--- src/rtl/sync_debounce_pkg.sv ---
`default_nettype none
// ============================================================================
// sync_pkg : shared constants and elaboration helpers for sync_debounce
// Rev 1.0
// ============================================================================
package sync_pkg;

  localparam int MIN_STAGES     = 2;
  localparam int MIN_FILTER_CNT = 1;

  function automatic int cnt_width(input int n);
    return $clog2(n + 1);
  endfunction

  function automatic bit params_ok(input int stages, input int filter_cnt);
    return (stages >= MIN_STAGES) && (filter_cnt >= MIN_FILTER_CNT);
  endfunction

endpackage
`default_nettype wire

--- src/rtl/sync_debounce_if.sv ---
`default_nettype none
// ============================================================================
// sync_debounce_if : raw inputs and conditioned outputs of sync_debounce
// Rev 1.0
// ============================================================================
interface sync_debounce_if #(
  parameter int WIDTH = 4
);

  logic [WIDTH-1:0] async_in;
  logic             filter_en;
  logic [WIDTH-1:0] sync_out;
  logic [WIDTH-1:0] filt_out;
  logic [WIDTH-1:0] rise_pulse;
  logic [WIDTH-1:0] fall_pulse;

  modport master (
    output async_in,
    output filter_en,
    input  sync_out,
    input  filt_out,
    input  rise_pulse,
    input  fall_pulse
  );

  modport slave (
    input  async_in,
    input  filter_en,
    output sync_out,
    output filt_out,
    output rise_pulse,
    output fall_pulse
  );

endinterface
`default_nettype wire

--- src/rtl/sync_debounce_ch.sv ---
`default_nettype none
// ============================================================================
// sync_debounce_ch : one channel - synchronizer, stability filter, edge pulses
// Rev 1.0
// ============================================================================
module sync_debounce_ch
  import sync_pkg::*;
#(
  parameter int   STAGES     = 2,
  parameter int   FILTER_CNT = 4,
  parameter logic RST_BIT    = 1'b1
) (
  input  logic clk,
  input  logic n_rst,
  input  logic async_i,
  input  logic filter_en_i,
  output logic sync_o,
  output logic filt_o,
  output logic rise_o,
  output logic fall_o
);

  localparam int            CW       = cnt_width(FILTER_CNT);
  localparam logic [CW-1:0] CNT_LAST = CW'(FILTER_CNT - 1);

  logic [STAGES-1:0] sync_q;
  logic [CW-1:0]     cnt_q, cnt_d;
  logic              filt_q, filt_d;
  logic              rise_q, rise_d;
  logic              fall_q, fall_d;
  logic              sync_lvl;

  generate
    if (!params_ok(STAGES, FILTER_CNT)) begin : g_param_chk
      $error("sync_debounce_ch: STAGES must be >= 2 and FILTER_CNT >= 1");
    end
  endgenerate

  assign sync_lvl = sync_q[STAGES-1];

  always_ff @(posedge clk or negedge n_rst) begin
    if (!n_rst) begin
      sync_q <= {STAGES{RST_BIT}};
    end else begin
      sync_q <= {sync_q[STAGES-2:0], async_i};
    end
  end

  // Any cycle where the synced level agrees with filt_out discards the count,
  // so only an uninterrupted run of FILTER_CNT disagreeing cycles is accepted.
  always_comb begin
    cnt_d  = '0;
    filt_d = filt_q;
    if (!filter_en_i) begin
      filt_d = sync_lvl;
    end else if (sync_lvl != filt_q) begin
      if (cnt_q == CNT_LAST) begin
        filt_d = sync_lvl;
      end else begin
        cnt_d = cnt_q + CW'(1);
      end
    end
    rise_d = filt_d & ~filt_q;
    fall_d = ~filt_d & filt_q;
  end

  always_ff @(posedge clk or negedge n_rst) begin
    if (!n_rst) begin
      cnt_q  <= '0;
      filt_q <= RST_BIT;
      rise_q <= 1'b0;
      fall_q <= 1'b0;
    end else begin
      cnt_q  <= cnt_d;
      filt_q <= filt_d;
      rise_q <= rise_d;
      fall_q <= fall_d;
    end
  end

  assign sync_o = sync_lvl;
  assign filt_o = filt_q;
  assign rise_o = rise_q;
  assign fall_o = fall_q;

endmodule
`default_nettype wire

--- src/rtl/sync_debounce.sv ---
`default_nettype none
// ============================================================================
// sync_debounce : multi-channel synchronizer + debounce filter + edge pulses
// Rev 1.0
// ============================================================================
module sync_debounce
  import sync_pkg::*;
#(
  parameter int               WIDTH      = 4,
  parameter int               STAGES     = 2,
  parameter logic [WIDTH-1:0] RST_VAL    = {WIDTH{1'b1}},
  parameter int               FILTER_CNT = 4
) (
  input  logic           clk,
  input  logic           n_rst,
  sync_debounce_if.slave bus
);

  logic [WIDTH-1:0] sync_lvl;
  logic [WIDTH-1:0] filt_lvl;
  logic [WIDTH-1:0] rise_lvl;
  logic [WIDTH-1:0] fall_lvl;

  generate
    for (genvar i = 0; i < WIDTH; i++) begin : g_ch
      sync_debounce_ch #(
        .STAGES     (STAGES),
        .FILTER_CNT (FILTER_CNT),
        .RST_BIT    (RST_VAL[i])
      ) u_ch (
        .clk         (clk),
        .n_rst       (n_rst),
        .async_i     (bus.async_in[i]),
        .filter_en_i (bus.filter_en),
        .sync_o      (sync_lvl[i]),
        .filt_o      (filt_lvl[i]),
        .rise_o      (rise_lvl[i]),
        .fall_o      (fall_lvl[i])
      );
    end
  endgenerate

  assign bus.sync_out   = sync_lvl;
  assign bus.filt_out   = filt_lvl;
  assign bus.rise_pulse = rise_lvl;
  assign bus.fall_pulse = fall_lvl;

endmodule
`default_nettype wire

--- src/flat_wrapper.sv ---
// flat-port wrapper written by rule: the top's interface ports become plain ports
module sync_debounce_flat import sync_pkg::*;
#(
  parameter int               WIDTH      = 4,
  parameter int               STAGES     = 2,
  parameter logic [WIDTH-1:0] RST_VAL    = {WIDTH{1'b1}},
  parameter int               FILTER_CNT = 4
)
  (clk, n_rst, bus_async_in, bus_filter_en, bus_sync_out, bus_filt_out, bus_rise_pulse, bus_fall_pulse);
  sync_debounce_if #(.WIDTH(WIDTH)) bus_i ();
  input  logic clk;
  input  logic n_rst;
  input wire logic [$bits(bus_i.async_in)-1:0] bus_async_in;
  input wire logic [$bits(bus_i.filter_en)-1:0] bus_filter_en;
  output wire logic [$bits(bus_i.sync_out)-1:0] bus_sync_out;
  output wire logic [$bits(bus_i.filt_out)-1:0] bus_filt_out;
  output wire logic [$bits(bus_i.rise_pulse)-1:0] bus_rise_pulse;
  output wire logic [$bits(bus_i.fall_pulse)-1:0] bus_fall_pulse;
  assign bus_i.async_in = bus_async_in;
  assign bus_i.filter_en = bus_filter_en;
  assign bus_sync_out = bus_i.sync_out;
  assign bus_filt_out = bus_i.filt_out;
  assign bus_rise_pulse = bus_i.rise_pulse;
  assign bus_fall_pulse = bus_i.fall_pulse;
  sync_debounce #(.WIDTH(WIDTH), .STAGES(STAGES), .RST_VAL(RST_VAL), .FILTER_CNT(FILTER_CNT)) u_core (.clk(clk), .n_rst(n_rst), .bus(bus_i));
endmodule
--- config.mk ---
export PLATFORM = asap7
export DESIGN_NAME = sync_debounce_flat
export DESIGN_NICKNAME = d
export VERILOG_FILES = /design/src/rtl/sync_debounce_pkg.sv /design/src/rtl/sync_debounce_if.sv /design/src/rtl/sync_debounce_ch.sv /design/src/rtl/sync_debounce.sv /design/src/flat_wrapper.sv
export SDC_FILE = /design/constraint.sdc
export NUM_CORES = 1
export LEC_CHECK = 0
export BUFFER_PORTS_ARGS = -buffer_cell BUFx4_ASAP7_75t_R
export CAP_MARGIN = 20
export CORE_MARGIN = 1
export CORE_UTILIZATION = 55
export CORNER = BC
export DETAILED_ROUTE_END_ITERATION = 7
export PLACE_DENSITY_LB_ADDON = 0.05
export RECOVER_POWER = 50
export SKIP_LAST_GASP = 1
export SLEW_MARGIN = 5
export SYNTH_ARGS = -nofsm -noshare
export SYNTH_HDL_FRONTEND = slang
export SYNTH_HIERARCHICAL = 1
export SYNTH_MINIMUM_KEEP_SIZE = 0
export SYNTH_SLANG_ARGS = --single-unit
--- constraint.sdc ---
# times in ps, capacitances in fF
create_clock -name clk -period 160 [get_ports clk]
set_input_delay 24 -clock clk [delete_from_list [all_inputs] [get_ports clk]]
set_output_delay 24 -clock clk [all_outputs]
set_load 1 [all_outputs]
# Word-level counts from Yosys, hierarchy flattened
# Cells that the tools add are included.
# word_totals
in_bits,7
output_inout_bits,16
register_bits,32
# op_classes
n_addsub,4
n_eq_ne,8
mux,24
bitwise,16
# ops
cell,n
$mux 3,12
$add 3x1->3 const B,4
$eq 3x2->1 const B,4
$mux 1,12
$and 1x1->1,8
$not 1->1,8
$ne 1x1->1,4

# Depth between registers and ports, before layout
# Gate-level depths: netlist (run 1).
# depth
word_depth,6
depth_mapped,3

# Hierarchy
# The synthesis (run 1) kept the hierarchy.
# by_module_without_submodules
module,cells_each,area_per_inst_um2,n_inst,seq_area_each_um2
sync_debounce_ch,27,4.709,4,3.033

# Worst setup path after synthesis (run 1)
# OpenSTA, ideal clock, no wires.
# synth_path
path_kind,reg2reg
start,reg u_core.g_ch[0].u_ch.cnt_q[0]
end,reg u_core.g_ch[0].u_ch.fall_q
setup_time_ps,14.8
stages_incl_launch_ff,4
slack_ps,44.7
required_ps,145.2
n_path_buf,0
arrival_time_ps,100.5
path_cell_list,DFFASRHQNx1 OR2x2 OAI21x1 AND3x2
# synth_between
elab_chain_cells,6
# synth_lines
item,line_no,source
start: declaration,sync_debounce_ch.sv:27,"logic [CW-1:0] cnt_q, cnt_d;"
start signal: assignment,sync_debounce_ch.sv:74,cnt_q <= cnt_d;
$eq 3x2->1,sync_debounce_ch.sv:57,if (cnt_q == CNT_LAST) begin
$mux 1,sync_debounce_ch.sv:57,
$mux 1,sync_debounce_ch.sv:56,end else if (sync_lvl != filt_q) begin
$mux 1,sync_debounce_ch.sv:54,if (!filter_en_i) begin
$not 1->1,sync_debounce_ch.sv:64,fall_d = ~filt_d & filt_q;
$and 1x1->1,sync_debounce_ch.sv:64,
via u_core.g_ch[0].u_ch.fall_d,sync_debounce_ch.sv:30,"logic fall_q, fall_d;"
end signal: assignment,sync_debounce_ch.sv:77,fall_q <= fall_d;
end: declaration,sync_debounce_ch.sv:30,
# The timed path passes the listed nets, and every way through them passes these cells.

# Worst setup path after layout (run 1)
# layout_path
start,reg u_core.g_ch[3].u_ch.sync_q[1]
end,out bus_sync_out[3]
# layout_lines
item,line_no,source
start: declaration,sync_debounce_ch.sv:26,logic [STAGES-1:0] sync_q;
start signal: assignment,sync_debounce_ch.sv:43,sync_q <= {STAGES{RST_BIT}};
start signal: assignment,sync_debounce_ch.sv:45,"sync_q <= {sync_q[STAGES-2:0], async_i};"
end: declaration,flat_wrapper.sv:15,output wire logic [$bits(bus_i.sync_out)-1:0] bus_sync_out;
# No word-level cell between the ends.

==> results of run 1 <==
-- report_power, final --
| part | switching, mW | internal, mW | total [mW] | leakage, nW |
|---|---|---|---|---|
| registers | 0.0165 | 0.230 | 0.246 | 3.52 |
| clock network | 0.0937 | 0.0857 | 0.179 | 0.457 |
| logic | 0.0432 | 0.0540 | 0.0971 | 7.05 |
-- Yosys cell counts --
cell and number:
AND3x1 8, AND4x2 4, AOI22x1 4, INVx1 20, XOR2x2 4, OR2x2 8, OAI21x1 4, AND3x2 8
TIEHIx1 4, DFFASRHQNx1 32, INVx2 4, XOR2x1 4, AND2x2 4
-- per-layer routing --
layer  part of all wire (%)  up-vias
M7                        0        -
M6                        0        0
M5                      5.6        0
M4                      9.4       19
M3                       56       58
M2                       29      598
M1                        -      423
-- logic make-up after synthesis --
kind of cell              synth area share (%)
other                                    0.929
xor gates and xnor gates                  7.12
DFF                                       64.4
and+or+nand+nor                           16.1
AOI/OAI and AO/OA                         5.57
buffers and inverters                     5.88
-- worst paths after layout --
kind                            depth (start not counted)                       endpoint  slack [ps]
worst max-delay path                                    2                bus_sync_out[3]           7
worst min-delay path                                    2   u_core/g_ch[2].u_ch/cnt_q[0]          13
worst max register to register                          3     u_core/g_ch[3].u_ch/fall_o          36
worst min register to register                          1  u_core/g_ch[1].u_ch/sync_q[1]          29
max in group asynchronous                               2     u_core/g_ch[1].u_ch/filt_o          93
min in group asynchronous                               2     u_core/g_ch[1].u_ch/rise_o          16
-- placed cells by master (no fill, tap or decap) --
cell type    count
BUFx8            1
XOR2x1           4
BUFx2           17
OAI21x1          4
AND3x2           8
INVx1           20
AOI22x1          4
TIEHIx1         32
AND4x2           4
AND2x2           4
INVx2            4
AND3x1           8
DFFASRHQNx1     32
OR2x2            8
XOR2x2           4
BUFx4           21
-- worst max-delay path: stages, from the launching register on --
cell	delay, ps
DFFASRHQNx1	57
INVx1	15
BUFx4	20
-- layout make-up --
type                       count  area share (%)
multi-input combinational     48            21.8
clock buffer                   8            2.76
tap                           42            4.93
inverter                      24            4.46
tie                           32            5.63
timing repair buffer          31            11.6
sequential                    32            48.8
-- through the flow --
| step | hold slack, ps | instances | worst slack [ps] | area (um2) |
|---|---|---|---|---|
| 4_1_cts | 0.0602 | 213 | 7.22 | 24.6 |
| 3_3_place_gp | 30.2 | 200 | 41.4 | 23.5 |
| 3_5_place_dp | 30.3 | 200 | 39.5 | 23.5 |
| 5_1_grt | 11.0 | 217 | 2.92 | 24.8 |
| 2_1_floorplan | -1.79 | 136 | 44.7 | 20.1 |
| 6_report | 12.9 | 217 | 7.22 | 24.8 |
-- state kept, by name, indices dropped and copies added (netlist names) --
register and count:
u_core/g_ch.u_ch/fall_o 4, u_core/g_ch.u_ch/rise_o 4, u_core/g_ch.u_ch/filt_o 4, u_core/g_ch.u_ch/sync_q 8, u_core/g_ch.u_ch/cnt_q 12
==> summary.txt, run 1 <==
Logic synthesis
  • Seq/Total Area, Yosys: 64.4%
  • Post-synth top area cell: DFFASRHQNx1
  • Mapped Area: 18.8 um2
  • FF+latch count, synth: 32
  • Yosys warnings: 37
  • Top cells by area, synth: DFFASRHQNx1 (64%), INVx1 (4.6%), AND3x2 (4.3%), AND3x1 (3.7%), OR2x2 (3.7%)
  • Distinct cells, synth: 13
  • Top cell type's share of synthesized area: 64.4%
  • Synthesized area per cell: 0.174 um2
  • Cells after Synth: 108

Setup path
  • CP arrival: 129 ps
  • Crit end category: primary output
  • FF-to-FF Start: u_core/g_ch[3].u_ch/cnt_q[0]
  • CP startpoint: u_core/g_ch[3].u_ch/sync_q[1]
  • CP startpoint kind: flop
  • Critical path class: reg -> out
  • Worst Path Required: 136 ps
  • Crit path max fanout: 4

Finish
  • Ant diodes: 0
  • Sequential cell area: 12.1 um2
  • # fillers: 148
  • Share of cells above drive strength 1: 40.6%
  • Multi-input gate area: 5.42 um2
  • Net count, final: 181
  • Final Core Density: 75.8%
  • Synthesis-to-layout area growth: 31.9%

Routing
  • DR iter-0 viols: 10
  • Routed wire per std cell: 1.23 um
  • Routed vias: 1,098
  • Wl on M2: 76 um
  • Detailed Route WL: 266 um
  • DRT antenna net count: 0
  • DR WL M4: 25 um
  • M3 routed WL: 148 um
  • TritonRoute pass-1 iters: 2
  • Vias per std cell: 5.06
  • DRC viols: 0

Place
  • Input/output buffers: 22
  • Detailed placement HPWL: 199 um
  • GP Congestion: 0.482

GRT
  • Global-route wire length before repair: 478 um
  • M2 usage: 10.7%
  • Pin count of the biggest net entering global routing: 33
  • Gr ovfl total: 0
  • Vias in the first global route: 1,164
  • M3 Resource Use GR: 13.9%
  • Global routing M4 resource utilization: 3.61%
  • Global-route layer with the greatest usage: M3
  • Total GRT Usage: 6.34%

CTS
  • Clock latency on the worst-skew pair: 36 ps
  • Bufs on Longest Clock Path: 2
  • Clock slew at reported path FFs: 20 ps
  • H-Tree Depth: 2
  • Post-cts resize count: 0
  • Sink Count: 32
  • CTS tree: done
  • Hold buffers post-CTS: 5
  • CTS Root Cell: BUFx2
  • Post-CTS Setup Bufs: 0
  • TritonCTS buffer count: 5

Timing
  • Maximum clock rate: 6.55 GHz
  • Worst-Margin Slew: 113 ps
  • # setup viols final: 0
  • RSZ-0062 raised after global routing: no
  • Post-layout min period: 153 ps
  • Final period util: 95.5%
  • Fin Setup TNS: 0 ps
  • Final Max Tran Viols: 0
  • Max-slew headroom: 64.7%
  • Final hold viol count: 0
  • Worst clock skew: 2.97 ps

Pwr
  • Pwr dens: 21,000 nW/um2
  • Worst vdd ir: 0.0103 V
  • Pwr Total: 523 uW
  • Leak: 11.0 nW

Floorplanning
  • Die ar.: 61.7 um2
  • Core Region: 32.8 um2
  • Cell row count: 21
  • Initial Utilization: 57.5%
  • Die width: 7.85 um
  • Chip height: 7.85 um
  • Top Ports: 23

Hold path
  • Critical hold path startpoint: bus_filter_en
  • Worst Hold Class: in -> reg

Run
  • Max capacitance violation total: 0

Outcome
  • Status: completed
Note: power is estimated with default switching activity, not from simulation.
==> run 2: changes to the inputs <==
--- a/config.mk
+++ b/config.mk
@@ -11,7 +11,7 @@
 export CORE_UTILIZATION = 55
 export CORNER = BC
 export DETAILED_ROUTE_END_ITERATION = 7
-export PLACE_DENSITY_LB_ADDON = 0.05
+export PLACE_DENSITY = 0.79
 export RECOVER_POWER = 50
 export SKIP_LAST_GASP = 1
 export SLEW_MARGIN = 5
==> run 2 against run 1 <==
  * Power is 15% higher
  * Highest routed layer unchanged
  * Fmax up 0.28%
  * Count of clock-buffer cells in the layout did not move
  * Routed wire length decreased by 0.38%
  * Sequential share of layout area down 0.96 points
  * Cell area rose by 2.0%
  * Non-clock buffer count up 2
  * Die area stayed put
  * Clock power is 42% higher
==> summary.txt, run 2 (synthesized netlist as in run 1, its figures left out) <==
Place
  • Detailed placement HPWL: 196 um (-1.1%)
  • GP Congestion: 0.470 (-2.5%)
  • Post-Place Setup Slack: 40.5 ps (+1.02 ps)
  • Input/output buffers: 22 (unchanged)

Timing
  • Maximum clock rate: 6.56 GHz (+0.28%)
  • Worst clock skew: 2.87 ps (-0.101 ps)
  • Final period util: 95.2% (-0.27 points)
  • Fin Setup TNS: 0 ps (unchanged)
  • Final hold viol count: 0 (unchanged)
  • Post-layout min period: 152 ps (-0.432 ps)
  • Setup ws final: 7.65 ps (+0.432 ps)
  • # setup viols final: 0 (unchanged)
  • Worst-Margin Slew: 115 ps (+2.36 ps)
  • Final Max Tran Viols: 0 (unchanged)
  • RSZ-0062 raised after global routing: no
  • Max-slew headroom: 63.9% (-0.74 points)
  • Hold Slack: 11.9 ps (-1.01 ps)

GRT
  • Vias in the first global route: 1,152 (-1.0%)
  • Pin count of the biggest net entering global routing: 33 (unchanged)
  • Gr ovfl total: 0 (unchanged)
  • Global-route wire length before repair: 478 um (unchanged)
  • Total GRT Usage: 6.26% (-0.075 points)

Floorplanning
  • Die ar.: 61.7 um2 (unchanged)
  • Die width: 7.85 um (unchanged)
  • Initial Utilization: 57.5% (unchanged)
  • Cell row count: 21 (unchanged)
  • Chip height: 7.85 um (unchanged)
  • Top Ports: 23 (unchanged)
  • Core Region: 32.8 um2 (unchanged)

Run
  • Max capacitance violation total: 0 (unchanged)

Pwr
  • Leak: 11.5 nW (+4.5%)
  • Worst vdd ir: 0.0178 V (+73%)
  • Pwr dens: 23,600 nW/um2 (+12%)

Routing
  • DRT antenna net count: 0 (unchanged)
  • TritonRoute pass-1 iters: 3 (+1)
  • DRC viols: 0 (unchanged)
  • Detailed Route WL: 265 um (-0.38%)
  • DR iter-0 viols: 8 (-2)
  • Routed wire per std cell: 1.21 um (-1.3%)
  • Wl on M2: 85 um (+12%)
  • Routed vias: 1,095 (-0.27%)
  • M3 routed WL: 141 um (-4.7%)
  • Vias per std cell: 5.00 (-1.2%)
  • DR WL M4: 25 um (unchanged)

CTS
  • Sink Count: 32 (unchanged)
  • Post-cts resize count: 0 (unchanged)
  • Bufs on Longest Clock Path: 2 (unchanged)
  • H-Tree Depth: 2 (unchanged)
  • Clock slew at reported path FFs: 22 ps (about the same)
  • CTS tree: done
  • Clock latency on the worst-skew pair: 37 ps (about the same)
  • TritonCTS buffer count: 5 (unchanged)
  • CTS Root Cell: BUFx2

Finish
  • Max reg flops: 12 (unchanged)
  • Share of cells above drive strength 1: 41.2% (+0.67 points)
  • Top reg by flops: u_core/g_ch.u_ch/cnt_q
  • Commonest non-fill, non-tap cells in the layout: DFFASRHQNx1 (32), TIEHIx1 (32), BUFx4 (21)
  • Net count, final: 183 (+1.1%)
  • Biggest regs: u_core/g_ch.u_ch/cnt_q: 12 flops, u_core/g_ch.u_ch/sync_q: 8 flops
  • Synthesis-to-layout area growth: 34.5%
  • Ant diodes: 0 (unchanged)

Setup path
  • Crit path max fanout: 4 (unchanged)
  • CP startpoint: u_core/g_ch[0].u_ch/sync_q[1]
  • CP max stage cell: DFFASRHQNx1
  • Worst path cell trace: INVx1 > BUFx4
  • Largest incremental delay on the critical path: 56 ps (about the same)
  • CP startpoint kind: flop
  • CP arrival: 128 ps (about the same)
  • FF-to-FF Start: u_core/g_ch[2].u_ch/sync_q[1]
  • Crit end category: primary output
  • Critical path class: reg -> out
  • Worst Path Required: 136 ps (about the same)

Outcome
  • Status: completed

Hold path
  • Worst Hold Class: in -> reg
  • Critical hold path startpoint: bus_filter_en
==> run 2: report_power, final <==
part,leakage [nW],switching [mW],internal [mW]
Sequential,3.52,0.0158,0.230
Combinational,7.18,0.0441,0.0552
Clock,0.826,0.101,0.154
Total,11.5,0.161,0.439
==> run 2: final timing paths <==
kind,to,slack [ps],cells after the start
hold / removal,u_core/g_ch[0].u_ch/cnt_q[0],12,2
setup / recovery,bus_sync_out[0],8,2
max in group asynchronous,u_core/g_ch[1].u_ch/filt_o,92,2
setup reg to reg,u_core/g_ch[2].u_ch/cnt_q[2],33,3
min in group asynchronous,u_core/g_ch[0].u_ch/rise_o,15,2
hold reg to reg,u_core/g_ch[2].u_ch/sync_q[1],29,1
==> run 2: per-stage QoR <==
stage	cell area [um2]	total power, mW	instances	util [%]
after floorplan	20.1	0.308	136	-
after global placement	23.5	0.343	200	71.8
after detailed placement	23.5	0.345	200	71.8
after CTS	25.2	0.601	217	76.9
after global routing	25.3	0.617	219	77.3
final	25.3	0.599	219	77.3
==> run 2: layout make-up <==
type	instances	area (um2)
sequential	32	12.1
fill	169	7.42
multi-input combinational	48	5.42
timing repair buffer	33	3.05
tie	32	1.40
tap	42	1.22
inverter	24	1.11
clock buffer	8	1.01
==> run 2: layer usage <==
layer	GRT usage, %	share of wire, %
M7	0	0
M6	0	0
M5	3.10	4.5
M4	3.47	9.4
M3	12.9	53
M2	11.6	32
==> run 2: repair_timing <==
action                                  in CTS  in global routing
endpoints found under the hold margin       24                  0
setup buffers                                0                  2
hold buffers                                 9                  0
endpoints found under the setup margin       0                  2
==> run 2: worst max-delay path, delay by kind of cell (launching register included) <==
kind                   cells  cell delay (ps)
buffers and inverters      2               35
flip-flops                 1               56
==> run 3: changes to the inputs <==
--- a/config.mk
+++ b/config.mk
@@ -7,11 +7,14 @@
 export LEC_CHECK = 0
 export BUFFER_PORTS_ARGS = -buffer_cell BUFx4_ASAP7_75t_R
 export CAP_MARGIN = 20
+export CELL_PAD_IN_SITES_DETAIL_PLACEMENT = 1
+export CELL_PAD_IN_SITES_GLOBAL_PLACEMENT = 2
+export CORE_ASPECT_RATIO = 0.75
 export CORE_MARGIN = 1
-export CORE_UTILIZATION = 55
+export CORE_UTILIZATION = 39
 export CORNER = BC
 export DETAILED_ROUTE_END_ITERATION = 7
-export PLACE_DENSITY = 0.79
+export PLACE_DENSITY_LB_ADDON = 0.1
 export RECOVER_POWER = 50
 export SKIP_LAST_GASP = 1
 export SLEW_MARGIN = 5
==> run 3 against run 2 <==
  * Cell area shrank 0.52%
  * Die area grew 30%
  * Non-clock buffer count grew 1
  * Critical path type unchanged
  * Count of clock-buffer cells in the layout shrank 1
  * Hold slack lost 0.38 ps
  * Critical path depth is the same
  * Via count grew 5.2%
==> summary.txt, run 3 (synthesized netlist as in run 1, its figures left out) <==
Outcome
  • Status: completed

Pwr
  • Sw Ratio: 29.7% (+2.9 points)
  • Leak: 11.3 nW (-1.6%)
  • Sw Pwr: 163 uW (+1.7%)
  • Int Power: 387 uW (-12%)
  • Pwr Total: 550 uW (-8.2%)
  • Clk pwr share: 37.1% (-5.4 points)
  • Combinational Power Share: 18.2% (+1.6 points)
  • Pwr dens: 21,800 nW/um2 (-7.8%)
  • Reg power frac: 44.7% (+3.7 points)
  • Worst vdd ir: 0.00575 V (-68%)

Finish
  • Fin area: 25.2 um2 (-0.52%)
  • Synthesis-to-layout area growth: 33.8%
  • Commonest non-fill, non-tap cells in the layout: DFFASRHQNx1 (32), TIEHIx1 (32), BUFx4 (21)
  • Biggest regs: u_core/g_ch.u_ch/cnt_q: 12 flops, u_core/g_ch.u_ch/sync_q: 8 flops
  • Max reg flops: 12 (unchanged)
  • Ant diodes: 0 (unchanged)
  • Net count, final: 184 (+0.55%)
  • Share of cells above drive strength 1: 41.6% (+0.33 points)
  • Top reg by flops: u_core/g_ch.u_ch/cnt_q
  • # fillers: 310 (+83%)

Setup path
  • Crit end category: primary output
  • Critical path class: reg -> out
  • Crit path max fanout: 4 (unchanged)
  • CP startpoint kind: flop
  • Largest incremental delay on the critical path: 57 ps (about the same)
  • Worst Path Required: 136 ps (about the same)
  • Worst path cell trace: INVx1 > BUFx4
  • Worst reg2reg setup slack: 34 ps (+2 ps)
  • Worst R2R Path Depth: 3 (unchanged)
  • CP max stage cell: DFFASRHQNx1
  • Worst r2r dst: u_core/g_ch[2].u_ch/cnt_q[2]
  • FF-to-FF Start: u_core/g_ch[2].u_ch/sync_q[1]
  • CP arrival: 129 ps (about the same)

Routing
  • DRC viols: 0 (unchanged)
  • DRT antenna net count: 0 (unchanged)
  • DR iter-0 viols: 7 (-1)
  • Routed vias: 1,152 (+5.2%)
  • Vias per std cell: 5.24 (+4.7%)
  • TritonRoute pass-1 iters: 2 (-1)
  • Routed wire per std cell: 1.30 um (+7.1%)
  • Detailed Route WL: 285 um (+7.5%)

CTS
  • Clock slew at reported path FFs: 22 ps (about the same)
  • Sink Count: 32 (unchanged)
  • Clock latency on the worst-skew pair: 37 ps (about the same)
  • CTS Root Cell: BUFx2
  • CTS tree: done
  • Bufs on Longest Clock Path: 2 (unchanged)
  • H-Tree Depth: 2 (unchanged)
  • TritonCTS buffer count: 5 (unchanged)
  • Post-cts resize count: 0 (unchanged)

GRT
  • Vias in the first global route: 1,172 (+1.7%)
  • Total GRT Usage: 4.94% (-1.3 points)
  • Gr ovfl total: 0 (unchanged)
  • Global routing M4 resource utilization: 2.39% (-1.1 points)
  • M2 usage: 9.30% (-2.3 points)
  • M3 Resource Use GR: 10.1% (-2.8 points)
  • Global-route layer with the greatest usage: M3
  • Global-route wire length before repair: 506 um (+5.9%)
  • Pin count of the biggest net entering global routing: 33 (unchanged)

Floorplanning
  • Core Region: 45.3 um2 (+38%)
  • Cell row count: 21 (unchanged)
  • Chip height: 8.02 um (+2.1%)
  • Initial Utilization: 41.6% (-16 points)
  • Die width: 10.0 um (+28%)
  • Top Ports: 23 (unchanged)
  • Die ar.: 80.4 um2 (+30%)

Place
  • Input/output buffers: 22 (unchanged)
  • Post-Place Setup Slack: 39.6 ps (-0.858 ps)
  • Detailed placement HPWL: 205 um (+4.4%)
  • GP Congestion: 0.519 (+10%)
  • Cell area after placement: 23.5 um2 (unchanged)

Timing
  • # setup viols final: 0 (unchanged)
  • Setup ws final: 7.00 ps (-0.651 ps)
  • Fin Setup TNS: 0 ps (unchanged)
  • RSZ-0062 raised after global routing: no
  • Max-slew headroom: 63.7% (-0.22 points)
  • Maximum clock rate: 6.54 GHz (-0.43%)
  • Final hold viol count: 0 (unchanged)
  • Worst-Margin Slew: 116 ps (+0.695 ps)
  • Worst clock skew: 2.87 ps (+0.00235 ps)
  • Final Max Tran Viols: 0 (unchanged)
  • Final period util: 95.6% (+0.41 points)
  • Post-layout min period: 153 ps (+0.651 ps)

Hold path
  • WHS Path Cells: 2 (unchanged)
  • Critical hold path startpoint: bus_filter_en
  • Worst Hold Class: in -> reg
  • Worst hold endpoint: u_core/g_ch[2].u_ch/cnt_q[1]

Run
  • Max capacitance violation total: 0 (unchanged)
run 3: cell types whose count changed in the layout (fill, tap and decap cells not counted):
cell and change:
BUFx12 -2, BUFx3 +1, BUFx8 +1, INVx3 +1
run 3: what timing repair did:
action,4_1_cts,5_1_grt
hold endpoints to repair,24,0
hold buffers,9,0
endpoints found under the setup margin,0,2
setup buffers,0,3
run 3: critical path, delay by kind of cell (launching register included):
family | cells | cell delay, ps
DFF | 1 | 57
buffers and inverters | 2 | 35
run 3: power groups by stage:
stage	Clock [mW]	Combinational, mW	Sequential [mW]
4_1_cts	0.209	0.0982	0.246
5_1_grt	0.216	0.105	0.247
3_3_place_gp	0	0.0916	0.252
2_1_floorplan	0	0.0568	0.251
3_5_place_dp	0	0.0932	0.253
6_report	0.204	0.100	0.246
run 3: how the worst max path moves through the flow:
stage / to / slack, ps / startpoint / depth (start not counted)
2_1_floorplan: u_core/g_ch[0].u_ch/fall_o / 45 / u_core/g_ch[0].u_ch/cnt_q[0] / 3
6_report: bus_sync_out[3] / 7 / u_core/g_ch[3].u_ch/sync_q[1] / 2
4_1_cts: bus_sync_out[2] / 5 / u_core/g_ch[2].u_ch/sync_q[1] / 2
3_3_place_gp: u_core/g_ch[3].u_ch/rise_o / 42 / u_core/g_ch[3].u_ch/cnt_q[0] / 3
5_1_grt: bus_sync_out[3] / 0.6 / u_core/g_ch[3].u_ch/sync_q[1] / 2
3_5_place_dp: u_core/g_ch[2].u_ch/rise_o / 40 / u_core/g_ch[2].u_ch/cnt_q[0] / 3
run 3: layout make-up:
cell class / count / area, um2 / area share, %
Inverter: 24 / 1.11 / 4.40
Clock buffer: 7 / 0.714 / 2.83
Timing Repair Buffer: 34 / 3.13 / 12.4
Tap cell: 42 / 1.22 / 4.86
Multi-Input combinational cell: 48 / 5.42 / 21.5
Sequential cell: 32 / 12.1 / 48.1
Tie cell: 32 / 1.40 / 5.55
Clock inverter: 1 / 0.0729 / 0.289
run 3: per-stage QoR:
step	hold WS, ps	cells	util, %
5_1_grt	9.16	220	55.6
3_3_place_gp	30.3	200	51.9
6_report	11.5	220	55.6
4_1_cts	7.11	217	55.1
2_1_floorplan	-1.79	136	-
3_5_place_dp	30.3	200	51.9
run 3: layer usage:
metal / vias to the layer above / routed length (um)
M6: 0 / 0
M3: 55 / 147
M5: 0 / 16
M1: 429 / -
M7: - / 0
M4: 24 / 21
M2: 644 / 98
